### src/rtl/passive_arm_ctrl_pkg.sv
// Shared definitions for the passive arming controller: state encodings and
// alarm-event counter width/saturation.
package passive_arm_ctrl_pkg;

    localparam int STATE_W = 3;
    localparam int EV_W    = 4;
    localparam int EV_MAX  = 15;

    typedef enum logic [STATE_W-1:0] {
        ST_DISARMED = 3'd0,
        ST_ARMING   = 3'd1,
        ST_ARMED    = 3'd2,
        ST_ENTRY    = 3'd3,
        ST_ALARM    = 3'd4
    } state_t;

endpackage

### src/rtl/passive_delay_cnt.sv
// Loadable down counter shared by the timed alarm phases; holds at zero and
// flags it so the controller never sees a wrap.
module passive_delay_cnt #(
    parameter int CNT_W = 8
) (
    input  logic             clk,
    input  logic             reset_L,
    input  logic             load,
    input  logic [CNT_W-1:0] loadVal,
    input  logic             en,
    output logic             zero
);

    logic [CNT_W-1:0] countReg;

    always_ff @(posedge clk or negedge reset_L) begin
        if (!reset_L) begin
            countReg <= '0;
        end else if (load) begin
            countReg <= loadVal;
        end else if (en && (countReg != '0)) begin
            countReg <= countReg - CNT_W'(1);
        end
    end

    assign zero = (countReg == '0);

endmodule

### src/rtl/passive_arm_ctrl.sv
// Passive car-alarm sequencer: disarmed -> arming countdown -> armed ->
// entry delay -> siren, with Moore outputs and a saturating alarm-event count.
module passive_arm_ctrl
    import passive_arm_ctrl_pkg::*;
#(
    parameter int ARM_DELAY    = 8,
    parameter int ENTRY_DELAY  = 6,
    parameter int SIREN_CYCLES = 10,
    parameter int CNT_W        = 8
) (
    input  logic                clk,
    input  logic                reset_L,
    input  logic                PassiveSignal,
    input  logic                OpenDoorSign,
    input  logic                IgnitionSignalOn,
    input  logic                DisarmKey,
    output logic                ArmedSign,
    output logic                ArmingSign,
    output logic                EntryWarnSign,
    output logic                SirenSign,
    output logic [EV_W-1:0]     AlarmEvents,
    output logic [STATE_W-1:0]  StateOut
);

    localparam logic [CNT_W-1:0] ARM_LOAD   = CNT_W'(ARM_DELAY - 1);
    localparam logic [CNT_W-1:0] ENTRY_LOAD = CNT_W'(ENTRY_DELAY - 1);
    localparam logic [CNT_W-1:0] SIREN_LOAD = CNT_W'(SIREN_CYCLES - 1);

    state_t           stateReg;
    state_t           stateNext;
    logic             cntLoad;
    logic [CNT_W-1:0] cntLoadVal;
    logic             cntEn;
    logic             cntZero;
    logic             evInc;
    logic [EV_W-1:0]  eventsReg;

    passive_delay_cnt #(
        .CNT_W (CNT_W)
    ) delayCnt (
        .clk     (clk),
        .reset_L (reset_L),
        .load    (cntLoad),
        .loadVal (cntLoadVal),
        .en      (cntEn),
        .zero    (cntZero)
    );

    always_ff @(posedge clk or negedge reset_L) begin
        if (!reset_L) begin
            stateReg <= ST_DISARMED;
        end else begin
            stateReg <= stateNext;
        end
    end

    // DisarmKey is tested first in every state so it wins over all sensors.
    always_comb begin
        stateNext  = stateReg;
        cntLoad    = 1'b0;
        cntLoadVal = '0;
        cntEn      = 1'b0;
        evInc      = 1'b0;
        case (stateReg)
            ST_DISARMED: begin
                if (PassiveSignal && !IgnitionSignalOn && !OpenDoorSign && !DisarmKey) begin
                    stateNext  = ST_ARMING;
                    cntLoad    = 1'b1;
                    cntLoadVal = ARM_LOAD;
                end
            end
            ST_ARMING: begin
                if (DisarmKey || !PassiveSignal || IgnitionSignalOn || OpenDoorSign) begin
                    stateNext = ST_DISARMED;
                end else if (cntZero) begin
                    stateNext = ST_ARMED;
                end else begin
                    cntEn = 1'b1;
                end
            end
            ST_ARMED: begin
                if (DisarmKey) begin
                    stateNext = ST_DISARMED;
                end else if (OpenDoorSign) begin
                    stateNext  = ST_ENTRY;
                    cntLoad    = 1'b1;
                    cntLoadVal = ENTRY_LOAD;
                end else if (IgnitionSignalOn) begin
                    stateNext  = ST_ALARM;
                    cntLoad    = 1'b1;
                    cntLoadVal = SIREN_LOAD;
                    evInc      = 1'b1;
                end
            end
            ST_ENTRY: begin
                if (DisarmKey) begin
                    stateNext = ST_DISARMED;
                end else if (cntZero) begin
                    stateNext  = ST_ALARM;
                    cntLoad    = 1'b1;
                    cntLoadVal = SIREN_LOAD;
                    evInc      = 1'b1;
                end else begin
                    cntEn = 1'b1;
                end
            end
            ST_ALARM: begin
                if (DisarmKey) begin
                    stateNext = ST_DISARMED;
                end else if (cntZero) begin
                    // A still-open door or live ignition re-triggers the burst without a new event.
                    if (OpenDoorSign || IgnitionSignalOn) begin
                        cntLoad    = 1'b1;
                        cntLoadVal = SIREN_LOAD;
                    end else begin
                        stateNext = ST_ARMED;
                    end
                end else begin
                    cntEn = 1'b1;
                end
            end
            default: begin
                stateNext = ST_DISARMED;
            end
        endcase
    end

    always_ff @(posedge clk or negedge reset_L) begin
        if (!reset_L) begin
            eventsReg <= '0;
        end else if (evInc && (eventsReg != EV_W'(EV_MAX))) begin
            eventsReg <= eventsReg + EV_W'(1);
        end
    end

    always_comb begin
        ArmingSign    = (stateReg == ST_ARMING);
        ArmedSign     = (stateReg == ST_ARMED) || (stateReg == ST_ENTRY);
        EntryWarnSign = (stateReg == ST_ENTRY);
        SirenSign     = (stateReg == ST_ALARM);
    end

    assign AlarmEvents = eventsReg;
    assign StateOut    = stateReg;

endmodule

### config.mk
export PLATFORM = asap7
export DESIGN_NAME = passive_arm_ctrl
export DESIGN_NICKNAME = d
export VERILOG_FILES = /design/src/rtl/passive_arm_ctrl_pkg.sv /design/src/rtl/passive_delay_cnt.sv /design/src/rtl/passive_arm_ctrl.sv
export SDC_FILE = /design/constraint.sdc
export NUM_CORES = 1
export LEC_CHECK = 0
export ABC_CLOCK_PERIOD_IN_PS = 220
export BUFFER_PORTS_ARGS = -buffer_cell BUFx2_ASAP7_75t_R
export CAP_MARGIN = 5
export CORE_UTILIZATION = 40
export CORNER = BC
export CTS_BUF_LIST = BUFx8_ASAP7_75t_R
export CTS_CLUSTER_DIAMETER = 20
export DETAILED_ROUTE_END_ITERATION = 8
export PLACE_DENSITY = 0.61
export SETUP_SLACK_MARGIN = 20.0
export SYNTH_ARGS = -nofsm -noshare
export SYNTH_HDL_FRONTEND = slang
export SYNTH_SLANG_ARGS = --single-unit
export TNS_END_PERCENT = 10
### constraint.sdc
# times in ps, capacitances in fF
create_clock -name clk -period 220 [get_ports clk]
set_input_delay 33 -clock clk [delete_from_list [all_inputs] [get_ports clk]]
set_output_delay 33 -clock clk [all_outputs]
set_load 1 [all_outputs]
After elaboration in Yosys (flattened, before gate mapping) --
Cells that the tools add are included.
Cells by class: multiplexer cells 41, reduce and logical (&&, ||, !) cells 20, eq/ne operators 11, $add $sub $neg 2
Operators with widths (count):
- $mux 3 | 12
- $mux 4 | 8
- $mux 8 | 2
- $pmux 4 s4 | 1
- $pmux 3 s5 | 1
- $mux 1 | 14
- $logic_not 8->1 | 1
- $ne 4x4->1 const B | 2
- $reduce_bool 8->1 | 1
- $sub 8x1->8 const B | 1
- $eq 3x2->1 const B | 2
- $ne 3x2->1 const B | 2
- $reduce_and 6->1 | 1
- $logic_and 1x1->1 | 5
- $logic_or 1x1->1 | 5
- $add 4x1->4 const B | 1
- $logic_not 1->1 | 4
- $pmux 1 s2 | 2
- $pmux 1 s4 | 1
- $eq 3x1->1 const B | 1
- $eq 3x3->1 const B | 1
- $logic_not 3->1 | 1
- $ne 3x1->1 const B | 1
- $ne 3x3->1 const B | 1
- other kinds (3) | 3
Word-level totals: input bits 6, logic and storage cells 77, flip-flop bits (word level) 15, output and inout port bits 11

Depth between registers and ports, before layout --
Gate-level depths: netlist of run 1.
depth after elaboration 9, depth in mapped cells 7, mapped depth without buffers 5

Cells and area by module --
From an unflattened synthesis of run 1, not the netlist that was laid out.
Second synthesis, totals: cells, all modules 123, area, all modules 16.228 µm²
Modules (own cells, without submodules):
- passive_arm_ctrl | instances 1, cells an instance 64, seq. area each 2.654 µm², area an instance 8.165 µm²
- passive_delay_cnt | instances 1, cells an instance 59, seq. area each 3.033 µm², area an instance 8.063 µm²

Worst setup path before layout of run 1 --
OpenSTA, ideal clock, no wires.
kind register to register, start point register delayCnt.countReg[0], end point register eventsReg[1] (netlist: AlarmEvents[1]), setup slack 26.1 ps, period minus slack after synthesis 193.9 ps, cell stages (with the launch flop) 6, setup time 14.7 ps, path buffers 0, required time 205.3 ps, arrival 179.2 ps, cells stage by stage DFFASRHQNx1 > AND5x1 > NAND2x1 > OR3x1 > AOI211x1 > XNOR2x2
Between the ends: word-level cells in the longest chain between the ends 5
Ends and longest elaborated chain:
- start, declared | RTL line passive_delay_cnt.sv:14 | logic [CNT_W-1:0] countReg;
- start signal, assigned | RTL line passive_delay_cnt.sv:20 | countReg <= loadVal;
- start signal, assigned | RTL line passive_delay_cnt.sv:22 | countReg <= countReg - CNT_W'(1);
- $logic_not 8->1 | RTL line passive_delay_cnt.sv:26 | assign zero = (countReg == '0);
- $mux 1 | RTL line passive_arm_ctrl.sv:98 | end else if (cntZero) begin
- $mux 1 | RTL line passive_arm_ctrl.sv:96 | if (DisarmKey) begin
- $pmux 1 s2 | RTL line passive_arm_ctrl.sv:64 | case (stateReg)
- $logic_and 1x1->1 | RTL line passive_arm_ctrl.sv:131 | end else if (evInc && (eventsReg != EV_W'(EV_MAX))) begin
- end signal, assigned | RTL line passive_arm_ctrl.sv:132 | eventsReg <= eventsReg + EV_W'(1);
- end, declared | RTL line passive_arm_ctrl.sv:36 | logic [EV_W-1:0] eventsReg;
Every way passes these cells. A chain may end at the register's enable or synchronous reset.

Final worst setup path of run 1 --
start point register stateReg[2] (netlist: StateOut[2]), end point register delayCnt.countReg[6]
Between the ends: word-level cells in the longest chain between the ends 5, elaborated cells between the ends (all ways) 11, classes of those cells 4 x eq/ne; 3 x mux; 4 x reduce/logical
Ends and longest elaborated chain:
- start, declared | RTL line passive_arm_ctrl.sv:29 | state_t stateReg;
- start signal, assigned | RTL line passive_arm_ctrl.sv:53 | stateReg <= stateNext;
- $eq 3x2->1 or $eq 3x3->1 (tied branches) | RTL line passive_arm_ctrl.sv:64
- $reduce_or 2->1 (no source line)
- $pmux 1 s2 | RTL line passive_arm_ctrl.sv:64
- $logic_and 1x1->1 | RTL line passive_delay_cnt.sv:21 | end else if (en && (countReg != '0)) begin
- $reduce_bool 2->1 (no source line)
Several ways; a longest one is shown, not always the timed one.

==> results of run 1 <==
[stage by stage]
step                setup slack [ps]  instances  hold WS (ps)  total power [W]
floorplan                      26.11        124         16.10        0.0004268
finish                         22.56        198         5.202        0.0006067
global route                   18.01        198         5.557        0.0006290
global placement               11.45        185         37.27        0.0004809
detailed placement             7.754        185         37.73        0.0004831
CTS                            19.31        195         5.451        0.0005984
[area by class of cell]
cell class	count	area, um2	area share (%)
flip-flops and latches	15	5.686	28.36
multi-input cells	77	8.850	44.15
repair buffers	30	2.391	11.93
clock inverters	1	0.04374	0.2182
tie cells	15	0.6561	3.273
inverters	13	0.6124	3.055
clock buffers	3	0.5249	2.618
well taps	44	1.283	6.400
[power groups by stage]
stage	sequential, W	clock [W]	combinational (W)
2_1_floorplan	0.000178	0	0.000249
3_3_place_gp	0.000183	0	0.000298
3_5_place_dp	0.000183	0	0.000300
4_1_cts	0.000180	0.0000992	0.000320
5_1_grt	0.000185	0.000103	0.000341
6_report	0.000181	0.0000983	0.000327
[kinds of logic (layout without fill, tap and decap cells)]
group           after synthesis  in the layout  synth area share [%]
simple gates                 45             45                 28.50
compound gates               29             29                 24.18
buf+inv                      17             47                 7.244
flops                        15             15                 36.69
xor+xnor                      3              3                 3.104
other cells                   1             15                0.2822
[worst reg2reg max path, stage by stage, from the launching register on]
cell and delay (ps):
DFFASRHQNx1 57, AND2x4 22, AND5x2 31, OA21x2 23, BUFx3 17, AND3x1 18
OA21x2 15
[layer usage]
layer  up-vias  part of all wire [%]  GRT usage [%]
M4           8                   6.5          1.658
M1         458                     -              -
M5           0                   3.4          2.706
M3          41                    46          10.25
M2         649                    43          12.74
M7           -                     0              0
M6           0                     0              0
[cell usage after synthesis, types with 3 or more instances]
master / count / area [um2]
AND2x2: 9 / 0.7873
AND3x1: 8 / 0.6998
AOI211x1: 5 / 0.8748
AOI21x1: 5 / 0.5832
BUFx6f: 3 / 0.4374
DFFASRHQNx1: 15 / 5.686
INVx1: 11 / 0.4811
NAND2x1: 4 / 0.3499
NOR2x1: 7 / 0.6124
OA21x2: 5 / 0.5103
OAI21x1: 4 / 0.4666
OR3x1: 5 / 0.4374
[cells in the final DEF (no fill, tap or decap), types with 3 or more instances in the layout]
cell type | Yosys | routed
AND2x2 | 9 | 9
AND3x1 | 8 | 8
AOI211x1 | 5 | 5
AOI21x1 | 5 | 5
BUFx2 | 0 | 16
BUFx3 | 1 | 14
BUFx8 | 0 | 3
DFFASRHQNx1 | 15 | 15
INVx1 | 11 | 11
INVx2 | 2 | 3
NAND2x1 | 4 | 4
NOR2x1 | 7 | 7
OA21x2 | 5 | 5
OAI21x1 | 4 | 4
OR3x1 | 5 | 4
TIEHIx1 | 1 | 15
[registers in the layout (all words and copies together), names as in the netlist]
name and cells:
StateOut 3, AlarmEvents 4, delayCnt.countReg 8
[timing repair]
action | in CTS | in global routing
pin swaps | 3 | 0
setup buffers | 6 | 3
setup endpoints to repair | 5 | 9
gates resized for setup | 1 | 3
[worst paths after layout]
path | end | slack, ps | cells past startpoint
max | delayCnt.countReg[6] | 23 | 6
min | AlarmEvents[3] | 5 | 1
max reg2reg | delayCnt.countReg[6] | 23 | 6
min reg2reg | delayCnt.countReg[7] | 38 | 1
max in group asynchronous | delayCnt.countReg[0] | 205 | 1
min in group clk | delayCnt.countReg[3] | 35 | 3
==> flow_metrics.py, run 1 <==
metrics = {
    "detailed_routing": {
        "drc": 0,
        "m3_wirelength_um": 134,
        "drtIter0Drc": 18,
        "wirelength_um": 291,
        "vias": 1156,
        "wl_m2_um": 126,
        "drtAntennaViolNets": 0,
        "wl_m4_um": 19,
        "first_pass_iters": 2,
        "wl_per_cell_um": 1.470,
        "via_per_inst": 5.838,
    },
    "sta": {
        "fin_tns_setup_ps": 0,
        "worst_pin_slew_ps": 49.98,
        "finalCritPeriodShare_pct": 89.74,
        "setup_violations": 0,
        "slew_headroom_pct": 84.38,
        "report.final.hold_viol_count": 0,
        "slew_violations": 0,
        "min_period_ps": 197.4,
        "rsz0062_at_grt": "yes",
        "skew_ps": 1.227,
        "clock.fmax_ghz": 5.065,
    },
    "critical_path": {
        "worst_setup_path_end_kind": "flip-flop",
        "cp_slowest_cell": "DFFASRHQNx1",
        "crit_buf_inv": 1,
        "startpoint_type": "flip-flop",
        "path_max_fanout": 6,
        "max_stage_delay_ps": 57,
        "critical_path.top_delay_family": "simple AND/OR/NAND/NOR gates",
        "critPathLaunch": "StateOut[2]",
        "r2r_start": "StateOut[2]",
        "cpMostUsedCell": "OA21x2",
        "required_ps": 240,
        "cp.arrival_ps": 217,
        "path_cells": "AND2x4 -> AND5x2 -> OA21x2 -> BUFx3 -> AND3x1 -> OA21x2",
        "worstSetupPathType": "reg -> reg",
    },
    "yosys": {
        "synthCells": 110,
        "synthArstFlopShare_pct": 100.0,
        "ys.flop_type": "DFFASRHQNx1",
        "ys_seq_area_share_pct": 36.69,
        "yosysWarnings": 1,
        "avgSynthCellArea_um2": 0.1409,
        "yosysUniqueCellTypes": 31,
        "yosys_register_bits": 15,
        "syn-cell-area_um2": 15.50,
    },
    "pwr": {
        "p_int_w": 0.0003760,
        "pwr-share-comb_pct": 53.9,
        "p_per_area_mw_per_mm2": 30260,
        "p_leak_nw": 11.37,
        "ir_worst_vdd_mv": 6.029,
        "switching_share_pct": 38.03,
        "seqPwrFrac_pct": 29.9,
        "clkPwrFrac_pct": 16.2,
        "p_switching_w": 0.0002307,
    },
    "job": {
        "cap_violations": 0,
    },
    "clock_network": {
        "cts_tree": "built",
        "clock_latency_ps": 33,
        "clk_pin_slew_worst_paths_ps": 10,
        "numCtsBuffers": 3,
        "ctsHtreeMaxLevel": 1,
        "root_buffer": "BUFx8",
        "max-clock-path-buffers": 2,
        "ctsHoldBuffers": 0,
        "cts_sinks": 15,
    },
    "floorplanning": {
        "start_util_pct": 42.39,
        "placementRows": 22,
        "core_um2": 36.57,
        "die_w_um": 8.224,
        "io_pins": 17,
        "fp.dieH_um": 8.224,
        "die_area_um2": 67.63,
    },
    "global_routing": {
        "grt_max_degree": 16,
        "track_usage_pct": 5.542,
        "grt_pass1_vias": 1059,
        "overflow": 0,
        "grt_pass1_wl_um": 470,
    },
    "layout": {
        "antennaDiodeCount": 0,
        "synthToLayoutAreaGrowth_pct": 29.35,
        "post-route-util_pct": 54.82,
        "nets": 161,
        "fillCellCount": 213,
        "layout-drive-gt1-share_pct": 42.21,
        "final_area_um2": 20.05,
    },
    "placed_design": {
        "port_buffers": 16,
        "place.gp.congestion": 0.4819,
        "placed_area_um2": 18.47,
        "dpl.hpwl_um": 225.2,
    },
    "status": {
        "status": "finished, final reports clean",
    },
    "hold_path": {
        "hp-class": "in -> async",
    },
}
(Power assumes the default switching activity.)
==> run 2, diff against run 1 <==
--- a/config.mk
+++ b/config.mk
@@ -6,11 +6,10 @@
 export NUM_CORES = 1
 export LEC_CHECK = 0
 export ABC_CLOCK_PERIOD_IN_PS = 220
-export BUFFER_PORTS_ARGS = -buffer_cell BUFx2_ASAP7_75t_R
-export CAP_MARGIN = 5
+export BUFFER_PORTS_ARGS = -buffer_cell BUFx4_ASAP7_75t_R
+export CAP_MARGIN = 10
 export CORE_UTILIZATION = 40
 export CORNER = BC
-export CTS_BUF_LIST = BUFx8_ASAP7_75t_R
 export CTS_CLUSTER_DIAMETER = 20
 export DETAILED_ROUTE_END_ITERATION = 8
 export PLACE_DENSITY = 0.61
==> flow_metrics.py, run 2 (synthesis gave the netlist of run 1 again) <==
metrics = {
    "detailed_routing": {
        "wl_m2_um": 121,
        "drc": 0,
        "vias": 1166,
        "drtIter0Drc": 16,
        "wirelength_um": 293,
        "wl_per_cell_um": 1.465,
        "wl_m4_um": 18,
        "first_pass_iters": 4,
        "m3_wirelength_um": 144,
        "drtAntennaViolNets": 0,
        "via_per_inst": 5.830,
    },
    "placed_design": {
        "place.gp.congestion": 0.4837,
        "placed_area_um2": 18.76,
        "dpl.hpwl_um": 220.2,
        "port_buffers": 16,
    },
    "sta": {
        "slew_headroom_pct": 82.87,
        "worst_pin_slew_ps": 54.82,
        "setup_violations": 0,
        "clock.fmax_ghz": 5.057,
        "hold_slack_ps": 13.00,
        "skew_ps": 2.270,
        "report.final.hold_viol_count": 0,
        "fin_tns_setup_ps": 0,
        "min_period_ps": 197.8,
        "slew_violations": 0,
        "rsz0062_at_grt": "yes",
        "finalCritPeriodShare_pct": 89.89,
    },
    "critical_path": {
        "startpoint_type": "flip-flop",
        "critical_path.top_delay_family": "simple AND/OR/NAND/NOR gates",
        "crit_buf_inv": 0,
        "cp_slowest_cell": "DFFASRHQNx1",
        "path_max_fanout": 5,
        "cp.arrival_ps": 217,
        "worst_setup_path_end_kind": "flip-flop",
        "path_cells": "AND5x1 -> NAND2x1 -> OR3x1 -> AOI211x1 -> XNOR2x2",
        "required_ps": 239,
        "worstSetupPathType": "reg -> reg",
        "max_stage_delay_ps": 49,
    },
    "layout": {
        "largest_reg_flops": 8,
        "final_area_um2": 20.32,
        "antennaDiodeCount": 0,
        "post-route-util_pct": 55.58,
        "layout-drive-gt1-share_pct": 41.67,
        "regMostFlops": "delayCnt.countReg",
        "final_common_cell": "BUFx4",
        "most-common-layout-cells": "16 x BUFx4, 15 x DFFASRHQNx1, 15 x TIEHIx1",
        "synthToLayoutAreaGrowth_pct": 31.13,
        "nets": 163,
    },
    "global_routing": {
        "track_usage_pct": 5.780,
        "overflow": 0,
        "grt_max_degree": 16,
        "grt_pass1_wl_um": 501,
        "grt_pass1_vias": 1124,
    },
    "pwr": {
        "switching_share_pct": 38.51,
        "p_leak_nw": 11.85,
        "p_switching_w": 0.0002289,
        "p_total_w": 0.0005943,
        "clkPwrFrac_pct": 9.7,
        "p_per_area_mw_per_mm2": 29240,
        "p_int_w": 0.0003655,
        "pwr-share-comb_pct": 60.8,
        "ir_worst_vdd_mv": 5.221,
        "seqPwrFrac_pct": 29.4,
    },
    "hold_path": {
        "hp-class": "in -> async",
    },
    "floorplanning": {
        "die_area_um2": 67.63,
        "fp.dieH_um": 8.224,
        "start_util_pct": 42.39,
        "io_pins": 17,
        "die_w_um": 8.224,
        "core_um2": 36.57,
        "placementRows": 22,
    },
    "clock_network": {
        "ctsHtreeMaxLevel": 1,
        "cts_tree": "built",
        "numCtsBuffers": 3,
        "max-clock-path-buffers": 2,
        "clk_pin_slew_worst_paths_ps": 20,
        "cts_sinks": 15,
        "root_buffer": "BUFx2",
        "clock_latency_ps": 32,
    },
    "status": {
        "status": "finished, final reports clean",
    },
    "job": {
        "cap_violations": 0,
    },
}
run 2: per-stage QoR:
step                setup slack (ps)  instances
global route                   18.29        200
finish                         22.24        200
CTS                            20.90        192
global placement               9.840        183
detailed placement             6.079        183
floorplan                      26.11        124
run 2: final cells by class:
type / instances / area [um2]
timing repair buffer: 32 / 3.149
tie: 15 / 0.6561
inverter: 13 / 0.5978
sequential: 15 / 5.686
tap: 44 / 1.283
multi-input combinational: 77 / 8.661
clock buffer: 4 / 0.2916
fill: 220 / 16.24
run 2: final timing paths:
path / startpoint / cells after the start / to / slack (ps)
worst min register to register: delayCnt.countReg[7] / 1 / delayCnt.countReg[7] / 38
worst max register to register: delayCnt.countReg[2] / 5 / AlarmEvents[1] / 22
worst max-delay path: delayCnt.countReg[2] / 5 / AlarmEvents[1] / 22
min in group clk: DisarmKey / 3 / delayCnt.countReg[3] / 34
max in group asynchronous: reset_L / 2 / delayCnt.countReg[4] / 195
worst min-delay path: reset_L / 2 / AlarmEvents[1] / 13
run 2: what timing repair did:
item / 4_1_cts / 5_1_grt
hold endpoints to repair: 0 / 2
setup endpoints to repair: 10 / 10
hold buffers: 0 / 1
gates resized for setup: 1 / 1
setup buffers: 5 / 6
pin swaps: 0 / 2
cloned: 0 / 1
run 2: per-layer routing:
layer / track usage (%) / share of wire (%) / vias up
M1: - / - / 462
M2: 13.29 / 41 / 653
M3: 11.01 / 49 / 42
M4: 1.658 / 6.1 / 9
M5: 2.448 / 2.7 / 0
M6: 0 / 0 / 0
M7: 0 / 0 / -
run 2: power by group through the flow:
| stage | combinational (W) | sequential (W) | clock [W] |
|---|---|---|---|
| final | 0.000362 | 0.000175 | 0.0000578 |
| after global routing | 0.000377 | 0.000178 | 0.0000620 |
| after CTS | 0.000339 | 0.000175 | 0.0000584 |
| after detailed placement | 0.000314 | 0.000184 | 0 |
| after global placement | 0.000313 | 0.000184 | 0 |
| after floorplan | 0.000249 | 0.000178 | 0 |
==> run 3, diff against run 2 <==
--- a/config.mk
+++ b/config.mk
@@ -13,6 +13,7 @@
 export CTS_CLUSTER_DIAMETER = 20
 export DETAILED_ROUTE_END_ITERATION = 8
 export PLACE_DENSITY = 0.61
+export REMOVE_ABC_BUFFERS = 1
 export SETUP_SLACK_MARGIN = 20.0
 export SYNTH_ARGS = -nofsm -noshare
 export SYNTH_HDL_FRONTEND = slang
==> flow_metrics.py, run 3 (synthesis gave the netlist of run 1 again) <==
metrics = {
    "status": {
        "status": "finished, final reports clean",
    },
    "global_routing": {
        "overflow": 0,
        "grt_max_degree": 16,
        "grt_pass1_vias": 1105,
        "track_usage_pct": 5.607,
        "grt_pass1_wl_um": 487,
    },
    "pwr": {
        "switching_share_pct": 38.62,
        "p_int_w": 0.0003579,
        "p_leak_nw": 11.52,
        "ir_worst_vdd_mv": 5.089,
        "seqPwrFrac_pct": 30.0,
        "p_per_area_mw_per_mm2": 29090,
        "clkPwrFrac_pct": 10.0,
        "p_switching_w": 0.0002252,
        "pwr-share-comb_pct": 60.1,
        "p_total_w": 0.0005832,
    },
    "detailed_routing": {
        "via_per_inst": 5.954,
        "first_pass_iters": 2,
        "wl_m4_um": 25,
        "wirelength_um": 280,
        "drtIter0Drc": 16,
        "vias": 1173,
        "wl_m2_um": 112,
        "drc": 0,
        "m3_wirelength_um": 132,
        "wl_per_cell_um": 1.421,
        "drtAntennaViolNets": 0,
    },
    "clock_network": {
        "clk_pin_slew_worst_paths_ps": 21,
        "cts_sinks": 15,
        "root_buffer": "BUFx2",
        "max-clock-path-buffers": 2,
        "cts_tree": "built",
        "clock_latency_ps": 33,
        "ctsHtreeMaxLevel": 1,
        "numCtsBuffers": 3,
    },
    "critical_path": {
        "path_max_fanout": 8,
        "cp.arrival_ps": 220,
        "path_cells": "AND2x2 -> AO32x1 -> OA21x2 -> BUFx3 -> AOI22x1 -> OA211x2",
        "cp_slowest_cell": "DFFASRHQNx1",
        "max_stage_delay_ps": 57,
        "startpoint_type": "flip-flop",
        "worstSetupPathType": "reg -> reg",
        "worst_setup_path_end_kind": "flip-flop",
        "required_ps": 239,
        "critical_path.top_delay_family": "compound AO/OA/AOI/OAI gates",
        "crit_buf_inv": 1,
    },
    "hold_path": {
        "hp-class": "in -> async",
    },
    "layout": {
        "layout-drive-gt1-share_pct": 40.52,
        "largest_reg_flops": 8,
        "register_area_um2": 5.686,
        "multi_input_area_um2": 8.661,
        "nets": 160,
        "regMostFlops": "delayCnt.countReg",
        "antennaDiodeCount": 0,
        "final_common_cell": "BUFx4",
        "instances_no_fill": 197,
        "most-common-layout-cells": "16 x BUFx4, 15 x DFFASRHQNx1, 15 x TIEHIx1",
        "fillCellCount": 216,
        "synthToLayoutAreaGrowth_pct": 29.35,
    },
    "sta": {
        "worst_pin_slew_ps": 52.26,
        "slew_violations": 0,
        "slew_headroom_pct": 83.67,
        "clock.fmax_ghz": 4.954,
        "report.final.hold_viol_count": 0,
        "setup_violations": 0,
        "min_period_ps": 201.8,
        "skew_ps": 3.302,
        "finalCritPeriodShare_pct": 91.74,
        "fin_tns_setup_ps": 0,
        "rsz0062_at_grt": "yes",
    },
    "floorplanning": {
        "start_util_pct": 42.39,
        "fp.dieH_um": 8.224,
        "placementRows": 22,
        "die_w_um": 8.224,
        "die_area_um2": 67.63,
        "io_pins": 17,
        "core_um2": 36.57,
    },
    "placed_design": {
        "dpl.hpwl_um": 218.2,
        "dp.cells": 183,
        "place.gp.congestion": 0.4888,
        "port_buffers": 16,
    },
    "job": {
        "cap_violations": 0,
    },
}
-- run 3: worst paths after layout --
check	startpoint	to	slack, ps	cells past startpoint
worst max-delay path	StateOut[1]	delayCnt.countReg[1]	18	6
min in group clk	DisarmKey	delayCnt.countReg[3]	32	3
worst min register to register	delayCnt.countReg[7]	delayCnt.countReg[7]	37	1
max in group asynchronous	reset_L	delayCnt.countReg[5]	194	2
worst min-delay path	reset_L	AlarmEvents[2]	12	2
worst max register to register	StateOut[1]	delayCnt.countReg[1]	18	6
-- run 3: power by group through the flow --
stage          Sequential (W)  Combinational [W]  Clock [W]
4_1_cts              0.000175           0.000345  0.0000598
3_3_place_gp         0.000183           0.000314          0
2_1_floorplan        0.000182           0.000228          0
5_1_grt              0.000178           0.000366  0.0000633
6_report             0.000175           0.000350  0.0000580
3_5_place_dp         0.000183           0.000314          0
-- run 3: layout make-up --
type	count	area share, %
Clock buffer	4	1.455
Inverter	13	2.982
Multi-Input combinational cell	77	43.20
Sequential cell	15	28.36
Tap cell	44	6.400
Tie cell	15	3.273
Timing Repair Buffer	29	14.33
-- run 3: metal layers --
| layer | share of wire [%] | vias to the layer above | GRT usage (%) |
|---|---|---|---|
| M3 | 47 | 69 | 10.53 |
| M5 | 3.6 | 0 | 1.997 |
| M1 | - | 456 | - |
| M4 | 8.9 | 14 | 2.027 |
| M6 | 0 | 0 | 0 |
| M7 | 0 | - | 0 |
| M2 | 40 | 634 | 13.02 |
-- run 3: timing repair --
item | in CTS | in global routing
setup buffers | 8 | 1
endpoints found under the setup margin | 8 | 8
gates resized for setup | 0 | 1
hold buffers | 0 | 1
hold endpoints to repair | 0 | 4
pin swaps | 2 | 1
-- run 3: stage by stage --
step / setup WS, ps / cell area [um2] / hold WS, ps / util [%]
6_report: 18.16 / 20.05 / 11.68 / 54.82
5_1_grt: 12.79 / 20.05 / 10.89 / 54.82
4_1_cts: 19.73 / 19.87 / 0.06174 / 54.35
3_5_place_dp: 7.884 / 18.76 / 37.16 / 51.32
3_3_place_gp: 10.09 / 18.76 / 36.88 / 51.32
2_1_floorplan: 13.98 / 15.59 / 16.10 / -
-- run 3: worst register-to-register path, stage delays in order, from the launching register on --
cell	delay, ps
DFFASRHQNx1	57
AND2x2	27
AO32x1	28
OA21x2	29
BUFx3	18
AOI22x1	9
OA211x2	20
